File: src/rtl/reg_shifter_pkg.sv
// reg_shifter_pkg: default WIDTH/DEPTH/AW parameters and the shift_dir encodings (SHIFT_LEFT=0, SHIFT_RIGHT=1) shared by every reg_shifter file
package reg_shifter_pkg;
  localparam int DEF_WIDTH = 16;
  localparam int DEF_AW = 3;
  localparam int DEF_DEPTH = 2 ** DEF_AW;
  typedef enum logic {SHIFT_LEFT = 1'b0, SHIFT_RIGHT = 1'b1} shift_dir_e;
endpackage

File: src/rtl/reg_shifter_if.sv
// reg_shifter_if: bus bundle; master drives wr/shift/shift_dir/wr_addr/d_in/rd_addr_a/rd_addr_b, slave returns d_out_a/d_out_b
interface reg_shifter_if import reg_shifter_pkg::*; #(
  parameter int WIDTH = DEF_WIDTH,
  parameter int AW = DEF_AW
) ();
  logic wr;
  logic shift;
  logic shift_dir;
  logic [AW-1:0] rd_addr_a;
  logic [AW-1:0] rd_addr_b;
  logic [AW-1:0] wr_addr;
  logic [WIDTH-1:0] d_in;
  logic [WIDTH-1:0] d_out_a;
  logic [WIDTH-1:0] d_out_b;
  modport master (
    output wr, shift, shift_dir, rd_addr_a, rd_addr_b, wr_addr, d_in,
    input d_out_a, d_out_b
  );
  modport slave (
    input wr, shift, shift_dir, rd_addr_a, rd_addr_b, wr_addr, d_in,
    output d_out_a, d_out_b
  );
endinterface

File: src/rtl/reg_shifter_shift_unit.sv
// shift_unit: combinational one-bit logical shift; in value, dir (SHIFT_LEFT/SHIFT_RIGHT) -> out result, vacated bit filled with 0
module shift_unit import reg_shifter_pkg::*; #(
  parameter int WIDTH = DEF_WIDTH
) (
  input  logic [WIDTH-1:0] value,
  input  logic             dir,
  output logic [WIDTH-1:0] result
);
  always_comb result = (dir == SHIFT_RIGHT) ? value >> 1 : value << 1;
endmodule

File: src/rtl/reg_shifter.sv
// reg_shifter: DEPTH x WIDTH register file with write/shift at wr_addr and two async read ports; in clk, reset (async high), bus (slave)
module reg_shifter import reg_shifter_pkg::*; #(
  parameter int WIDTH = DEF_WIDTH,
  parameter int DEPTH = DEF_DEPTH,
  parameter int AW = DEF_AW
) (
  input logic            clk,
  input logic            reset,
  reg_shifter_if.slave   bus
);
  logic [WIDTH-1:0] regs [DEPTH];
  logic [WIDTH-1:0] shifted;
  logic [WIDTH-1:0] nxt;
  shift_unit #(.WIDTH(WIDTH)) u_shift (
    .value  (regs[bus.wr_addr]),
    .dir    (bus.shift_dir),
    .result (shifted)
  );
  always_comb nxt = bus.wr ? bus.d_in : shifted;
  always_ff @(posedge clk or posedge reset) begin
    if (reset) begin
      for (int i = 0; i < DEPTH; i++) regs[i] <= '0;
    end else if (bus.wr || bus.shift) begin
      regs[bus.wr_addr] <= nxt;
    end
  end
  assign bus.d_out_a = regs[bus.rd_addr_a];
  assign bus.d_out_b = regs[bus.rd_addr_b];
endmodule

File: src/flat_wrapper.sv
// flat-port wrapper written by rule: the top's interface ports become plain ports
module reg_shifter_flat import reg_shifter_pkg::*;
#(
  parameter int WIDTH = DEF_WIDTH,
  parameter int DEPTH = DEF_DEPTH,
  parameter int AW = DEF_AW
)
  (clk, reset, bus_wr, bus_shift, bus_shift_dir, bus_rd_addr_a, bus_rd_addr_b, bus_wr_addr, bus_d_in, bus_d_out_a, bus_d_out_b);
  reg_shifter_if #(.WIDTH(WIDTH), .AW(AW)) bus_i ();
  input logic clk;
  input logic reset;
  input wire logic [$bits(bus_i.wr)-1:0] bus_wr;
  input wire logic [$bits(bus_i.shift)-1:0] bus_shift;
  input wire logic [$bits(bus_i.shift_dir)-1:0] bus_shift_dir;
  input wire logic [$bits(bus_i.rd_addr_a)-1:0] bus_rd_addr_a;
  input wire logic [$bits(bus_i.rd_addr_b)-1:0] bus_rd_addr_b;
  input wire logic [$bits(bus_i.wr_addr)-1:0] bus_wr_addr;
  input wire logic [$bits(bus_i.d_in)-1:0] bus_d_in;
  output wire logic [$bits(bus_i.d_out_a)-1:0] bus_d_out_a;
  output wire logic [$bits(bus_i.d_out_b)-1:0] bus_d_out_b;
  assign bus_i.wr = bus_wr;
  assign bus_i.shift = bus_shift;
  assign bus_i.shift_dir = bus_shift_dir;
  assign bus_i.rd_addr_a = bus_rd_addr_a;
  assign bus_i.rd_addr_b = bus_rd_addr_b;
  assign bus_i.wr_addr = bus_wr_addr;
  assign bus_i.d_in = bus_d_in;
  assign bus_d_out_a = bus_i.d_out_a;
  assign bus_d_out_b = bus_i.d_out_b;
  reg_shifter #(.WIDTH(WIDTH), .DEPTH(DEPTH), .AW(AW)) u_core (.clk(clk), .reset(reset), .bus(bus_i));
endmodule
File: config.mk
export PLATFORM = ihp-sg13g2
export DESIGN_NAME = reg_shifter_flat
export DESIGN_NICKNAME = d
export VERILOG_FILES = /design/src/rtl/reg_shifter_pkg.sv /design/src/rtl/reg_shifter_if.sv /design/src/rtl/reg_shifter_shift_unit.sv /design/src/rtl/reg_shifter.sv /design/src/flat_wrapper.sv
export SDC_FILE = /design/constraint.sdc
export NUM_CORES = 1
export LEC_CHECK = 0
export BUFFER_PORTS_ARGS = -buffer_cell sg13g2_buf_2
export CAP_MARGIN = 15
export CORE_MARGIN = 25
export CORE_UTILIZATION = 40
export DETAILED_ROUTE_END_ITERATION = 7
export PLACE_DENSITY = 0.63
export SLEW_MARGIN = 20
export SYNTH_ARGS = -nofsm -noshare
export SYNTH_HDL_FRONTEND = slang
export SYNTH_SLANG_ARGS = --single-unit
File: constraint.sdc
create_clock -name clk -period 3.7 [get_ports clk]
set_input_delay 0.37 -clock clk [delete_from_list [all_inputs] [get_ports clk]]
set_output_delay 0.37 -clock clk [all_outputs]
set_load 0.05 [all_outputs]
File: ihp-sg13g2_excerpts/config.mk
# From ihp-sg13g2/config.mk (excerpt)
# A value set with ?= is a default, which the design's own settings replace.
export DONT_USE_CELLS += \
sg13g2_lgcp_1 \
sg13g2_sighold \
sg13g2_slgcp_1 \
sg13g2_dfrbp_2
export MIN_ROUTING_LAYER    ?= Metal2
export MAX_ROUTING_LAYER    ?= Metal5
File: ihp-sg13g2_excerpts/tech.lef
# From ihp-sg13g2/lef/sg13g2_tech.lef (excerpt)
LAYER Metal1
  TYPE ROUTING ;
  DIRECTION HORIZONTAL ;
  PITCH 0.42 ;
  WIDTH 0.16 ;
END Metal1
LAYER Metal2
  TYPE ROUTING ;
  DIRECTION VERTICAL ;
  PITCH 0.48 ;
  WIDTH 0.20 ;
END Metal2
LAYER Metal3
  TYPE ROUTING ;
  DIRECTION HORIZONTAL ;
  PITCH 0.42 ;
  WIDTH 0.20 ;
END Metal3
LAYER Metal4
  TYPE ROUTING ;
  DIRECTION VERTICAL ;
  PITCH 0.48 ;
  WIDTH 0.20 ;
END Metal4
LAYER Metal5
  TYPE ROUTING ;
  DIRECTION HORIZONTAL ;
  PITCH 0.42 ;
  WIDTH 0.20 ;
END Metal5
# From ihp-sg13g2/lef/sg13g2_stdcell.lef (excerpt)
SITE CoreSite
  CLASS CORE ;
  SIZE 0.48 BY 3.78 ;
END CoreSite
File: ihp-sg13g2_excerpts/setRC.tcl
# From ihp-sg13g2/setRC.tcl (excerpt)
# kohm/um and pF/um, for estimates until the routed wires are extracted.
set_layer_rc -layer Metal2 -resistance 2.53519E-03 -capacitance 1.69121E-04
set_layer_rc -layer Metal3 -resistance 1.54329E-03 -capacitance 1.82832E-04
set_layer_rc -layer Metal4 -resistance 6.31424E-04 -capacitance 1.66454E-04
set_layer_rc -layer Metal5 -resistance 6.84051E-04 -capacitance 8.57431E-05
set_wire_rc -signal -resistance 2.07259E-03 -capacitance 1.73072E-04
set_wire_rc -clock -resistance 2.48603E-03 -capacitance 1.44812E-04
File: ihp-sg13g2_excerpts/cells.lib
/* Parts of the Liberty data used for synthesis and timing (excerpt, values as in the source).
   Cells: for some kinds of gate, the type with the most instances after synthesis of run 1. Some
   cells of the worst setup path after layout of run 1 are included. Some of that path's arcs have
   their delay table, with only the index points near the path's slews and loads. Where several
   tables fit an arc's edges, the slowest sets its delay; tables that set no delay on this path are
   left out. Everything else is left out. */
/* ihp-sg13g2/lib/sg13g2_stdcell_typ_1p20V_25C.lib */
library (sg13g2_stdcell_typ_1p20V_25C) {
  delay_model : table_lookup;
  capacitive_load_unit (1,pf);
  leakage_power_unit : "1pW";
  time_unit : "1ns";
  voltage_unit : "1V";
  nom_temperature : 25;
  nom_voltage : 1.2;
  operating_conditions (sg13g2_stdcell_typ_1p20V_25C) {
    process : 1;
    temperature : 25;
    voltage : 1.2;
  }
  lu_table_template (TIMING_DELAY_7x7ds1) {
    variable_1 : input_net_transition;
    variable_2 : total_output_net_capacitance;
  }
  cell (sg13g2_a21oi_1) {
    area : 9.072;
    cell_leakage_power : 114.477;
    pin (Y) {
      direction : "output";
      function : "!((A1*A2)+B1)";
    }
    pin (A1) {
      direction : "input";
      capacitance : 0.00301392;
      rise_capacitance : 0.00298592;
      fall_capacitance : 0.00304192;
    }
    pin (A2) {
      direction : "input";
      capacitance : 0.00304949;
      rise_capacitance : 0.00309582;
      fall_capacitance : 0.00300316;
    }
    pin (B1) {
      direction : "input";
      capacitance : 0.00287829;
      rise_capacitance : 0.0029488;
      fall_capacitance : 0.00280779;
    }
  }
  cell (sg13g2_a221oi_1) {
    area : 14.5152;
    pin (Y) {
      direction : "output";
      function : "!((A1*A2)+(B1*B2)+C1)";
      timing () {
        related_pin : "B1";
        timing_sense : negative_unate;
        timing_type : combinational;
        when : "(A1 * !A2 * B2 * !C1)";
        cell_rise (TIMING_DELAY_7x7ds1) {
          index_1 ("0.0186, 0.0966");
          index_2 ("0.001, 0.0234, 0.039");
          values ( \
            "0.0954356, 0.296232, 0.433787", \
            "0.122105, 0.32595, 0.464102" \
          );
        }
      }
      timing () {
        related_pin : "B2";
        timing_sense : negative_unate;
        timing_type : combinational;
        when : "(A1 * !A2 * B1 * !C1)";
        cell_rise (TIMING_DELAY_7x7ds1) {
          index_1 ("0.0186, 0.0966");
          index_2 ("0.039, 0.0648, 0.108");
          values ( \
            "0.444153, 0.670791, 1.05023", \
            "0.475176, 0.70241, 1.08132" \
          );
        }
      }
    }
    pin (A1) {
      direction : "input";
      capacitance : 0.00296655;
      rise_capacitance : 0.00294125;
      fall_capacitance : 0.00299185;
    }
    pin (A2) {
      direction : "input";
      capacitance : 0.00300247;
      rise_capacitance : 0.00305076;
      fall_capacitance : 0.00295419;
    }
    pin (B1) {
      direction : "input";
      capacitance : 0.00292453;
      rise_capacitance : 0.00291621;
      fall_capacitance : 0.00293285;
    }
    pin (B2) {
      direction : "input";
      capacitance : 0.00302059;
      rise_capacitance : 0.00308525;
      fall_capacitance : 0.00295594;
    }
    pin (C1) {
      direction : "input";
      capacitance : 0.0028559;
      rise_capacitance : 0.00293337;
      fall_capacitance : 0.00277843;
    }
  }
  cell (sg13g2_buf_2) {
    area : 9.072;
    cell_leakage_power : 181.545;
    pin (X) {
      direction : "output";
      function : "A";
      timing () {
        related_pin : "A";
        timing_sense : positive_unate;
        timing_type : combinational;
        cell_rise (TIMING_DELAY_7x7ds1) {
          index_1 ("0.0186, 0.0966, 0.174, 0.3294");
          index_2 ("0.001, 0.0468, 0.078");
          values ( \
            "0.0560683, 0.126202, 0.169967", \
            "0.0935084, 0.164723, 0.20844", \
            "0.117733, 0.190429, 0.234213", \
            "0.152792, 0.229717, 0.272788" \
          );
        }
      }
    }
    pin (A) {
      direction : "input";
      capacitance : 0.00261926;
      rise_capacitance : 0.002663;
      fall_capacitance : 0.00257552;
    }
  }
  cell (sg13g2_dfrbpq_1) {
    area : 48.9888;
    cell_leakage_power : 510.516;
    pin (Q) {
      direction : "output";
      function : "IQ";
    }
    pin (CLK) {
      direction : "input";
      capacitance : 0.00276968;
      rise_capacitance : 0.00296935;
      fall_capacitance : 0.00253673;
    }
    pin (D) {
      direction : "input";
      capacitance : 0.00141962;
      rise_capacitance : 0.00140953;
      fall_capacitance : 0.00142972;
    }
    pin (RESET_B) {
      direction : "input";
      capacitance : 0.00508666;
      rise_capacitance : 0.00509659;
      fall_capacitance : 0.00507838;
    }
    ff (IQ,IQN) {
      clear : "RESET_B'";
      clocked_on : "CLK";
      next_state : "D";
    }
  }
  cell (sg13g2_mux2_1) {
    area : 18.144;
    cell_leakage_power : 246.339;
    pin (X) {
      direction : "output";
      function : "(!S*A0)+(S*A1)";
      timing () {
        related_pin : "S";
        timing_sense : negative_unate;
        timing_type : combinational;
        when : "(A0 * !A1)";
        cell_fall (TIMING_DELAY_7x7ds1) {
          index_1 ("0.0966, 0.174, 0.3294");
          index_2 ("0.001, 0.0234");
          values ( \
            "0.171992, 0.237997", \
            "0.193266, 0.259153", \
            "0.223782, 0.289763" \
          );
        }
      }
    }
    pin (A0) {
      direction : "input";
      capacitance : 0.00278055;
      rise_capacitance : 0.00282301;
      fall_capacitance : 0.00273808;
    }
    pin (A1) {
      direction : "input";
      capacitance : 0.00288461;
      rise_capacitance : 0.0029269;
      fall_capacitance : 0.00284232;
    }
    pin (S) {
      direction : "input";
      capacitance : 0.00505031;
      rise_capacitance : 0.00509659;
      fall_capacitance : 0.00500403;
    }
  }
  cell (sg13g2_nor2_1) {
    area : 7.2576;
    cell_leakage_power : 82.9235;
    pin (Y) {
      direction : "output";
      function : "!(A+B)";
    }
    pin (A) {
      direction : "input";
      capacitance : 0.00304068;
      rise_capacitance : 0.00301218;
      fall_capacitance : 0.00306918;
    }
    pin (B) {
      direction : "input";
      capacitance : 0.00291906;
      rise_capacitance : 0.00299277;
      fall_capacitance : 0.00284534;
    }
  }
  cell (sg13g2_o21ai_1) {
    area : 9.072;
    pin (Y) {
      direction : "output";
      function : "!((A1+A2)*B1)";
      timing () {
        related_pin : "A2";
        timing_sense : negative_unate;
        timing_type : combinational;
        cell_fall (TIMING_DELAY_7x7ds1) {
          index_1 ("0.0186, 0.0966, 0.174, 0.3294");
          index_2 ("0.001, 0.0234");
          values ( \
            "0.0393224, 0.133673", \
            "0.0625656, 0.168741", \
            "0.0752713, 0.197652", \
            "0.0903018, 0.244209" \
          );
        }
      }
    }
    pin (A1) {
      direction : "input";
      capacitance : 0.00337155;
      rise_capacitance : 0.00346418;
      fall_capacitance : 0.00327892;
    }
    pin (A2) {
      direction : "input";
      capacitance : 0.0033406;
      rise_capacitance : 0.00352754;
      fall_capacitance : 0.00315366;
    }
    pin (B1) {
      direction : "input";
      capacitance : 0.00320963;
      rise_capacitance : 0.00329962;
      fall_capacitance : 0.00311964;
    }
  }
}
* Word level (Yosys, flattened, before mapping)
Index checks and enable logic that the tools add are counted.
W data, S select, Z words.
** Storage, ports and cells
- Bits in registers :: 128
- Output and inout port bits :: 32
- Bits of input ports :: 30
- Logic and storage cells :: 31
** Cells by class
- Bitwise gates (word level) :: 3
- Mux-type cells :: 14
- Reductions and logical operators :: 2
- Order comparisons :: 4
** Operators with widths (count)
- $bmux W16 S3 :: 3
- $mux W16 :: 9
- $bwmux W128 :: 1
- $demux W16 S3 :: 1
- $ge A4 B4 Y1 const B :: 3
- $not A3 Y4 :: 3
- $lt A4 B1 Y1 const B :: 1
- $logic_and A1 B1 Y1 :: 1
- $logic_or A1 B1 Y1 :: 1

* Depth between registers and ports, before layout
Gate-level depths: netlist of run 1.
- Word-level depth :: 7
- Gate-level depth with buffers :: 10
- Depth with buffers taken out :: 6

* Hierarchy
A second synthesis of run 1 with hierarchy kept.
** Second synthesis, totals
- Cells, all modules :: 707
- Area total of the unflattened synthesis :: 15222.2 um2
** Modules (own cells, without submodules)
- reg_shifter :: cells each 689, area an instance 14848.4 um2, seq. area each 6270.6 um2, times used 1
- shift_unit :: cells each 18, area an instance 373.8 um2, seq. area each 0.0 um2, times used 1

* Worst setup path before layout of run 1
OpenSTA, ideal clock, no wires.
- Kind :: input -> output
- Start :: in bus_rd_addr_a[0]
- End :: out bus_d_out_a[14]
- Data arrival time :: 1.257 ns
- Cell stages on the path :: 4
- Path slack :: 2.073 ns
- Data required time :: 3.330 ns
- Path buffers :: 2
- Cell sequence :: buf_1 buf_1 mux4_1 mux2_1
** Between the ends
- Longest elaborated chain between the ends :: 4
** RTL lines
- from (decl) :: line flat_wrapper.sv:15 : input wire logic [$bits(bus_i.rd_addr_a)-1:0] bus_rd_addr_a;
- $not A3 Y4 (implied by the code) :: line reg_shifter.sv:27 : assign bus.d_out_a = regs[bus.rd_addr_a];
- $bmux W16 S3 :: line reg_shifter.sv:27
- $mux W16 (implied by the code) (2 in series) :: line reg_shifter.sv:27
- to (decl) :: line flat_wrapper.sv:19 : output wire logic [$bits(bus_i.d_out_a)-1:0] bus_d_out_a;
No other way between the ends. The select of a mux whose other input is x is not followed.

* Worst setup path after layout of run 1
- Start :: in bus_wr_addr[0]
- End :: reg u_core.regs[99] in the netlist's numbering
** Between the ends
- Longest elaborated chain between the ends :: 7
- Elaborated cells on any way between the ends :: 12
- Classes of those cells :: order compare (2); mux (8); bitwise (1); reduce/logical (1)
** RTL lines
- from (decl) :: line flat_wrapper.sv:17 : input wire logic [$bits(bus_i.wr_addr)-1:0] bus_wr_addr;
- $not A3 Y4 (implied by the code) * :: line reg_shifter.sv:15, reg_shifter.sv:24
- $bmux W16 S3 :: line reg_shifter.sv:15 : .value (regs[bus.wr_addr]),
- $mux W16 (implied by the code) (2 in series) :: line reg_shifter.sv:15
- $mux W16 :: line reg_shifter_shift_unit.sv:9 : always_comb result = (dir == SHIFT_RIGHT) ? value >> 1 : value << 1;
- $mux W16 :: line reg_shifter.sv:19 : always_comb nxt = bus.wr ? bus.d_in : shifted;
- $bwmux W128 * :: line reg_shifter.sv:24 : regs[bus.wr_addr] <= nxt;
- to (signal, indexed assignment) :: line reg_shifter.sv:24
- to (decl) :: line reg_shifter.sv:11 : logic [WIDTH-1:0] regs [DEPTH];
Every way passes the cells marked *; elsewhere a longest branch is shown, timed or not. The select of a mux whose other input is x is not followed.
A chain may end at the register's enable or synchronous reset.

* The excerpt's cells in the synthesized netlist of run 1
** Cells by type
- dfrbpq_1 :: count 128, total area 6270.6 um2
- nor2_1 :: count 128, total area 929.0 um2
- a21oi_1 :: count 81, total area 734.8 um2
- mux2_1 :: count 72, total area 1306.4 um2
- buf_2 :: count 46, total area 417.3 um2
- a221oi_1 :: count 20, total area 290.3 um2
- o21ai_1 :: count 20, total area 181.4 um2
- types not in the excerpt (22) :: count 254, total area 4957.7 um2
- all cells :: count 749, total area 15087.5 um2

* Slew, load and delay along the final worst setup path of run 1
Loads are pin plus wire capacitance. Wire resistance can move a delay away from a plain table lookup.
** Start of the path
- Kind :: input -> register
- Arrival at the input port :: 0.3700 ns
** Arcs
- buf_2 :: pins A to X, edge in and out rise to rise, input wire delay 0.0000 ns, slew at the input 0.0001 ns, load capacitance 0.0528 pF, arc delay 0.1248 ns, output arrival 0.4949 ns
- buf_2 :: pins A to X, edge in and out rise to rise, input wire delay 0.0011 ns, slew at the input 0.1141 ns, load capacitance 0.0377 pF, arc delay 0.1559 ns, output arrival 0.6519 ns
- buf_1 :: pins A to X, edge in and out rise to rise, input wire delay 0.0008 ns, slew at the input 0.0871 ns, load capacitance 0.0442 pF, arc delay 0.2028 ns, output arrival 0.8556 ns
- buf_1 :: pins A to X, edge in and out rise to rise, input wire delay 0.0005 ns, slew at the input 0.1847 ns, load capacitance 0.0393 pF, arc delay 0.2169 ns, output arrival 1.0729 ns
- mux2_1 :: pins S to X, edge in and out rise to fall, input wire delay 0.0007 ns, slew at the input 0.1656 ns, load capacitance 0.0071 pF, arc delay 0.2088 ns, output arrival 1.2824 ns
- a221oi_1 :: pins B1 to Y, edge in and out fall to rise, input wire delay 0.0001 ns, slew at the input 0.0460 ns, load capacitance 0.0043 pF, arc delay 0.1345 ns, output arrival 1.4170 ns
- o21ai_1 :: pins A2 to Y, edge in and out rise to fall, input wire delay 0.0000 ns, slew at the input 0.1266 ns, load capacitance 0.0098 pF, arc delay 0.1115 ns, output arrival 1.5285 ns
- a221oi_1 :: pins B2 to Y, edge in and out fall to rise, input wire delay 0.0001 ns, slew at the input 0.0837 ns, load capacitance 0.0659 pF, arc delay 0.7061 ns, output arrival 2.2347 ns
- a21oi_2 :: pins A1 to Y, edge in and out rise to fall, input wire delay 0.0013 ns, slew at the input 0.8597 ns, load capacitance 0.0054 pF, arc delay 0.1759 ns, output arrival 2.4119 ns
** End of the path
- Data arrival time :: 2.4119 ns
- Data required time :: 3.9112 ns
- Path slack :: 1.4993 ns

==> summary.txt, run 1 <==
Max reg flops -> 128
Slack of the critical path -> 1499 ps
Num CTS Buffers -> 49
WL Metal3 -> 17.29 mm
Max-Cap Viols -> 0
Hold Crit Class -> register to register
Failing checks -> max-fanout violations
Prevailing post-synth register cell -> dfrbpq_1
Top Registers -> u_core.regs x128
Post-route DRC -> 0
Final period util -> 59.48%
Die Y -> 244.2 um
Slew margin rel. -> 64.80%
Worst-margin pin slew -> 882.5 ps
Antenna-violating nets left -> 0
CTS Hold Bufs -> 0
WHS -> 332.1 ps
DP Worst Slack -> 1154 ps
Chip Width -> 244.2 um
Req. time, crit path -> 3910 ps
Mux share of post-synthesis cell area -> 25.83%
Initial core utilization -> 41.27%
Max-fanout violation count -> 1
Antenna violations before repair -> 0
Most flop-heavy register -> u_core.regs
Syn_area_per_cell -> 20.14 um2
Unrepaired setup endpoints after global routing -> no
Die ar. -> 0.05964 mm2
Crit-path max cell delay -> 710 ps
Avg Vias per Cell -> 7.468
Clock transition at the registers of the reported paths -> 20 ps
Final total power -> 5.311 mW
Final #Nets -> 899
Endpoints failing hold -> 0
Area Growth Syn to Fin -> 10.83%
Vias -> 6475
Crit path DAT -> 2410 ps
PortBufs -> 61
CP Capture Type -> register
Grt ovf -> 0
Tot GR Track Use -> 7.803%
Core box area -> 0.03656 mm2
Yosys reg bits -> 128
Mapped Nets -> 779
Tapcells -> 0
Final setup fails -> 0
Static leakage -> 1365 nW
Synth Cell Area -> 0.01509 mm2
Clock tree buffer depth -> 3
Yosys top cell by area -> dfrbpq_1
Largest family of logic cells by synthesized area -> multiplexers
Share of layout cells above drive strength 1 -> 20.07%
Critical path class -> input pin to register
Largest cells by area after synthesis -> dfrbpq_1, mux4_1, mux2_1
Worst clock skew -> 8.451 ps
Post-CTS setup buffers -> 0
H-tree depth -> 5
Status -> complete, but fails checks
Metal2 wire length -> 17.20 mm
Post_cts resized -> 0
1st-iter DRT viols -> 368
Vias in the first global route -> 6769
CTS tree -> built
Gate Count Post-Synth -> 749
Register area share after synthesis -> 41.56%
Final Routed Wirelength -> 35.35 mm
Commonest cells in the netlist -> dfrbpq_1, nor2_1, a21oi_1
Clock Sinks -> 128
Max FO, Critical Path -> 8
Pwr dens -> 317.6 mW/mm2
Diode count -> 0
Critical path cell sequence -> buf_2 -> buf_2 -> buf_1 -> buf_1 -> mux2_1 -> a221oi_1 -> o21ai_1 -> a221oi_1 -> a21oi_2
RD Place Congestion -> 0.5030
Fmax -> 0.4544 GHz
Setup_tns -> 0 ps
Post-DR wirelength/cell -> 40.77 um
Worst-path cell with the longest stage delay -> a221oi_1
Ports -> 62
Xor/xnor share of the synthesized area -> 0%
HPWL after DPL -> 26.61 mm
First-pass GRT wire length -> 52.06 mm
Number of distinct library cells after synthesis -> 29
Min Tclk post-route -> 2201 ps
Largest net degree at the start of global routing -> 17
Slew Limit Fails -> 0
DR WL Metal4 -> 830 um
Compound-cell area share of the yosys netlist -> 14.89%
Worst skew pair latency -> 370 ps
Peak supply drop -> 5.788 mV
DRT Pass-1 Iters -> 4
Final core occ -> 45.74%
Simple-gate share of the synthesized area -> 10.03%
Placement row count -> 50
Root Driver -> buf_8
Yosys warnings -> 1
Crit path launch type -> input pin
Yosys top cell area share -> 41.56%
[final cells by class]
cell class              count  area [um2]
clock buffers              49        1504
fillers                  2080       19840
inverters                   6       41.73
multi-input cells         528        7659
flip-flops and latches    128        6271
repair buffers            156        1248
[cells in the final DEF (no fill, tap or decap), types with 4 or more instances in the layout]
cell type and n:
buf_2 64, a22oi_1 27, a221oi_1 20, nand3b_1 4, dfrbpq_1 128, nor2_2 6, buf_1 92, and2_1 8
mux2_1 72, o21ai_1 20, a21oi_1 81, buf_8 33, nor2_1 128, nand2_1 10, a21o_1 4, mux4_1 68
a21oi_2 48, nor2b_1 10, buf_16 16, nand3_1 5, nand2b_1 7
[path summary, 6_finish.rpt]
path,start,to,slack [ps],cells after the start
worst min register to register,u_core.regs[73]$_DFFE_PP0P_,u_core.regs[73]$_DFFE_PP0P_,330,2
max in group asynchronous,reset,u_core.regs[9]$_DFFE_PP0P_,2510,5
worst max-delay path,bus_wr_addr[0],u_core.regs[99]$_DFFE_PP0P_,1500,9
min in group asynchronous,reset,u_core.regs[111]$_DFFE_PP0P_,420,2
worst min-delay path,u_core.regs[73]$_DFFE_PP0P_,u_core.regs[73]$_DFFE_PP0P_,330,2
worst max register to register,u_core.regs[92]$_DFFE_PP0P_,u_core.regs[11]$_DFFE_PP0P_,2020,5
[where the power goes]
part | total [mW] | switching [mW] | internal, mW
registers | 2.46 | 0.221 | 2.24
clock network | 1.80 | 0.515 | 1.28
logic | 1.05 | 0.571 | 0.481
[per-stage QoR]
stage | instances | cell area (um2)
floorplan | 749 | 15090
global placement | 818 | 15220
detailed placement | 818 | 15220
CTS | 867 | 16720
global route | 867 | 16720
finish | 867 | 16720
[cell families after synthesis]
kind of cell / count (synthesis)
compound gates: 200
mux: 140
buf+inv: 93
simple gates: 188
flops: 128
[layer usage]
layer	vias up	GRT usage [%]	part of all wire, %
Metal5	-	0	0.065
Metal4	2	0.02200	2.3
Metal3	141	13.89	49
Metal2	3157	17.65	49
Metal1	3175	-	-
[critical path, delay by kind of cell]
kind	cells	cell delay [ps]
muxes	1	210
AOI/OAI and AO/OA	4	1130
buffers and inverters	4	700
(Power assumes the default switching activity.)
==> run 2, diff against run 1 <==
Clock period 3.7 ns to 2.21 ns, I/O delays scaled along.
==> run 2 against run 1 <==
Compared with the run above: the run still ends with max-fanout violations unresolved; wire length up 0.12%; register-to-register slack lost 1400 ps; sequential share of layout area fell by 0.42 points; critical path depth is 3 lower; combinational power up 68%; via count is 1.6% higher; critical path type is now input pin to primary output; core utilization grew 0.52 points; critical endpoint is now bus_d_out_a[15].
==> summary.txt, run 2 (synthesis results as in run 1) <==
Power share of the combinational group -> 19.8% (about the same)
Final #Nets -> 918 (+2.1%)
Tot GR Track Use -> 7.852% (+0.049 points)
Vias in the first global route -> 6775 (+0.089%)
Finished Cell Area -> 0.01691 mm2 (+1.1%)
Top layer in use -> Metal5
1st-iter DRT viols -> 385 (+4.6%)
Fmax -> 0.6311 GHz
Setup_tns -> 0 ps (unchanged)
CP Capture Type -> primary output
Vias -> 6576 (+1.6%)
Tapcells -> 0 (unchanged)
Worst skew pair latency -> 380 ps (about the same)
WL Metal3 -> 17.08 mm (-1.2%)
PortBufs -> 61 (unchanged)
Share of layout cells above drive strength 1 -> 21.78% (+1.7 points)
Most flop-heavy register -> u_core.regs
CTS Hold Bufs -> 0 (unchanged)
Max FO, Critical Path -> 8 (unchanged)
Clock Sinks -> 128 (unchanged)
Failing checks -> max-fanout violations
Pwr dens -> 527.6 mW/mm2 (+66%)
DR WL Metal4 -> 1.109 mm (+34%)
H-tree depth -> 5 (unchanged)
Final setup fails -> 0 (unchanged)
Die ar. -> 0.05964 mm2 (unchanged)
Static leakage -> 1354 nW (-0.83%)
Endpoints failing hold -> 0 (unchanged)
Antenna violations before repair -> 0 (unchanged)
CTS tree -> built
Peak supply drop -> 9.833 mV (+70%)
Req. time, crit path -> 1990 ps (-1920 ps)
Sequential Power Share -> 46.3% (about the same)
Critical path class -> input pin to primary output
Dpl cell area -> 0.01541 mm2 (+1.2%)
Clock tree buffer depth -> 3 (unchanged)
Reg area -> 0.006271 mm2 (unchanged)
Final Routed Wirelength -> 35.39 mm (+0.12%)
Crit path DAT -> 1360 ps (-1050 ps)
Chip Width -> 244.2 um (unchanged)
Post-DR wirelength/cell -> 39.94 um (-2.0%)
Max reg flops -> 128 (unchanged)
Worst-margin pin slew -> 842.1 ps (-40.43 ps)
Worst clock skew -> 11.66 ps (+3.205 ps)
HPWL after DPL -> 27.02 mm (+1.5%)
Die Y -> 244.2 um (unchanged)
Min Tclk post-route -> 1584 ps
Area Growth Syn to Fin -> 12.08%
Final period util -> 71.70%
Slew Limit Fails -> 0 (unchanged)
Post-CTS setup buffers -> 0 (unchanged)
NetSw -> 2.210 mW (+69%)
P_int -> 6.712 mW (+68%)
Slew margin rel. -> 66.42% (+1.6 points)
Ports -> 62 (unchanged)
Max-fanout violation count -> 1 (unchanged)
Metal2 wire length -> 17.15 mm (-0.30%)
DRT Pass-1 Iters -> 4 (unchanged)
RD Place Congestion -> 0.5023 (-0.14%)
Hold Crit Class -> input pin to register
Num CTS Buffers -> 49 (unchanged)
Post-route DRC -> 0 (unchanged)
Diode count -> 0 (unchanged)
Initial core utilization -> 41.27% (unchanged)
Post_cts resized -> 0 (unchanged)
Max-Cap Viols -> 0 (unchanged)
Grt ovf -> 0 (unchanged)
Clock transition at the registers of the reported paths -> 20 ps (about the same)
Core box area -> 0.03656 mm2 (unchanged)
Clock share of power -> 33.9% (about the same)
Largest net degree at the start of global routing -> 17 (unchanged)
Avg Vias per Cell -> 7.422 (-0.62%)
Multi-input gate area -> 0.007659 mm2 (unchanged)
Most frequent cells in the layout -> nor2_1, dfrbpq_1, buf_1
Root Driver -> buf_8
Top Registers -> u_core.regs x128
First-pass GRT wire length -> 52.31 mm (+0.47%)
Crit path launch type -> input pin
Antenna-violating nets left -> 0 (unchanged)
Placement row count -> 50 (unchanged)
Unrepaired setup endpoints after global routing -> no
Fill cells -> 2076 (-0.19%)
Status -> complete, but fails checks
Sw Ratio -> 24.77% (+0.16 points)
run 2: changes by cell type in the layout (fill, tap and decap cells not counted), sizes merged:
cell / change
buf: +19
run 2: critical path, cell delays in order:
cell    delay, ps
buf_2         160
buf_4         210
buf_2         200
mux4_1        270
mux2_1        150
buf_2         150
run 2: metrics by stage:
stage | total power [mW] | instances | setup slack [ps] | utilization (%) | hold WS [ps]
3_3_place_gp | 5.877 | 837 | 367.3 | 42.14 | 317.4
3_5_place_dp | 5.904 | 837 | 334.5 | 42.14 | 322.2
4_1_cts | 8.923 | 886 | 631.5 | 46.26 | 237.0
6_report | 8.923 | 886 | 625.5 | 46.26 | 259.8
5_1_grt | 9.241 | 886 | 581.6 | 46.26 | 252.6
2_1_floorplan | 5.432 | 749 | 660.4 | - | 298.2
run 2: final timing paths:
check                                             from                      endpoint  slack [ps]  depth (start not counted)
max in group asynchronous                        reset  u_core.regs[117]$_DFFE_PP0P_        1410                          5
setup reg to reg           u_core.regs[36]$_DFFE_PP0P_   u_core.regs[69]$_DFFE_PP0P_         660                          5
setup / recovery                      bus_rd_addr_a[0]               bus_d_out_a[15]         630                          6
min in group asynchronous                        reset   u_core.regs[95]$_DFFE_PP0P_         330                          3
hold / removal                             bus_d_in[7]  u_core.regs[103]$_DFFE_PP0P_         260                          3
hold reg to reg            u_core.regs[28]$_DFFE_PP0P_   u_core.regs[28]$_DFFE_PP0P_         330                          2
run 2: area by class of cell:
cell class | count | share of cell area (%)
timing repair buffer | 175 | 8.486
inverter | 6 | 0.2575
multi-input combinational | 528 | 45.28
sequential | 128 | 37.08
clock buffer | 49 | 8.894
run 2: power by group through the flow:
stage | Clock (mW) | Sequential, mW | Combinational, mW
5_1_grt | 3.16 | 4.19 | 1.90
6_report | 3.03 | 4.13 | 1.76
3_3_place_gp | 0 | 4.14 | 1.74
2_1_floorplan | 0 | 4.00 | 1.43
3_5_place_dp | 0 | 4.14 | 1.76
4_1_cts | 3.03 | 4.13 | 1.77
run 2: layer usage:
layer,GRT usage (%),up-vias
Metal3,13.70,175
Metal1,-,3223
Metal4,0,4
Metal2,18.12,3174
Metal5,0,-
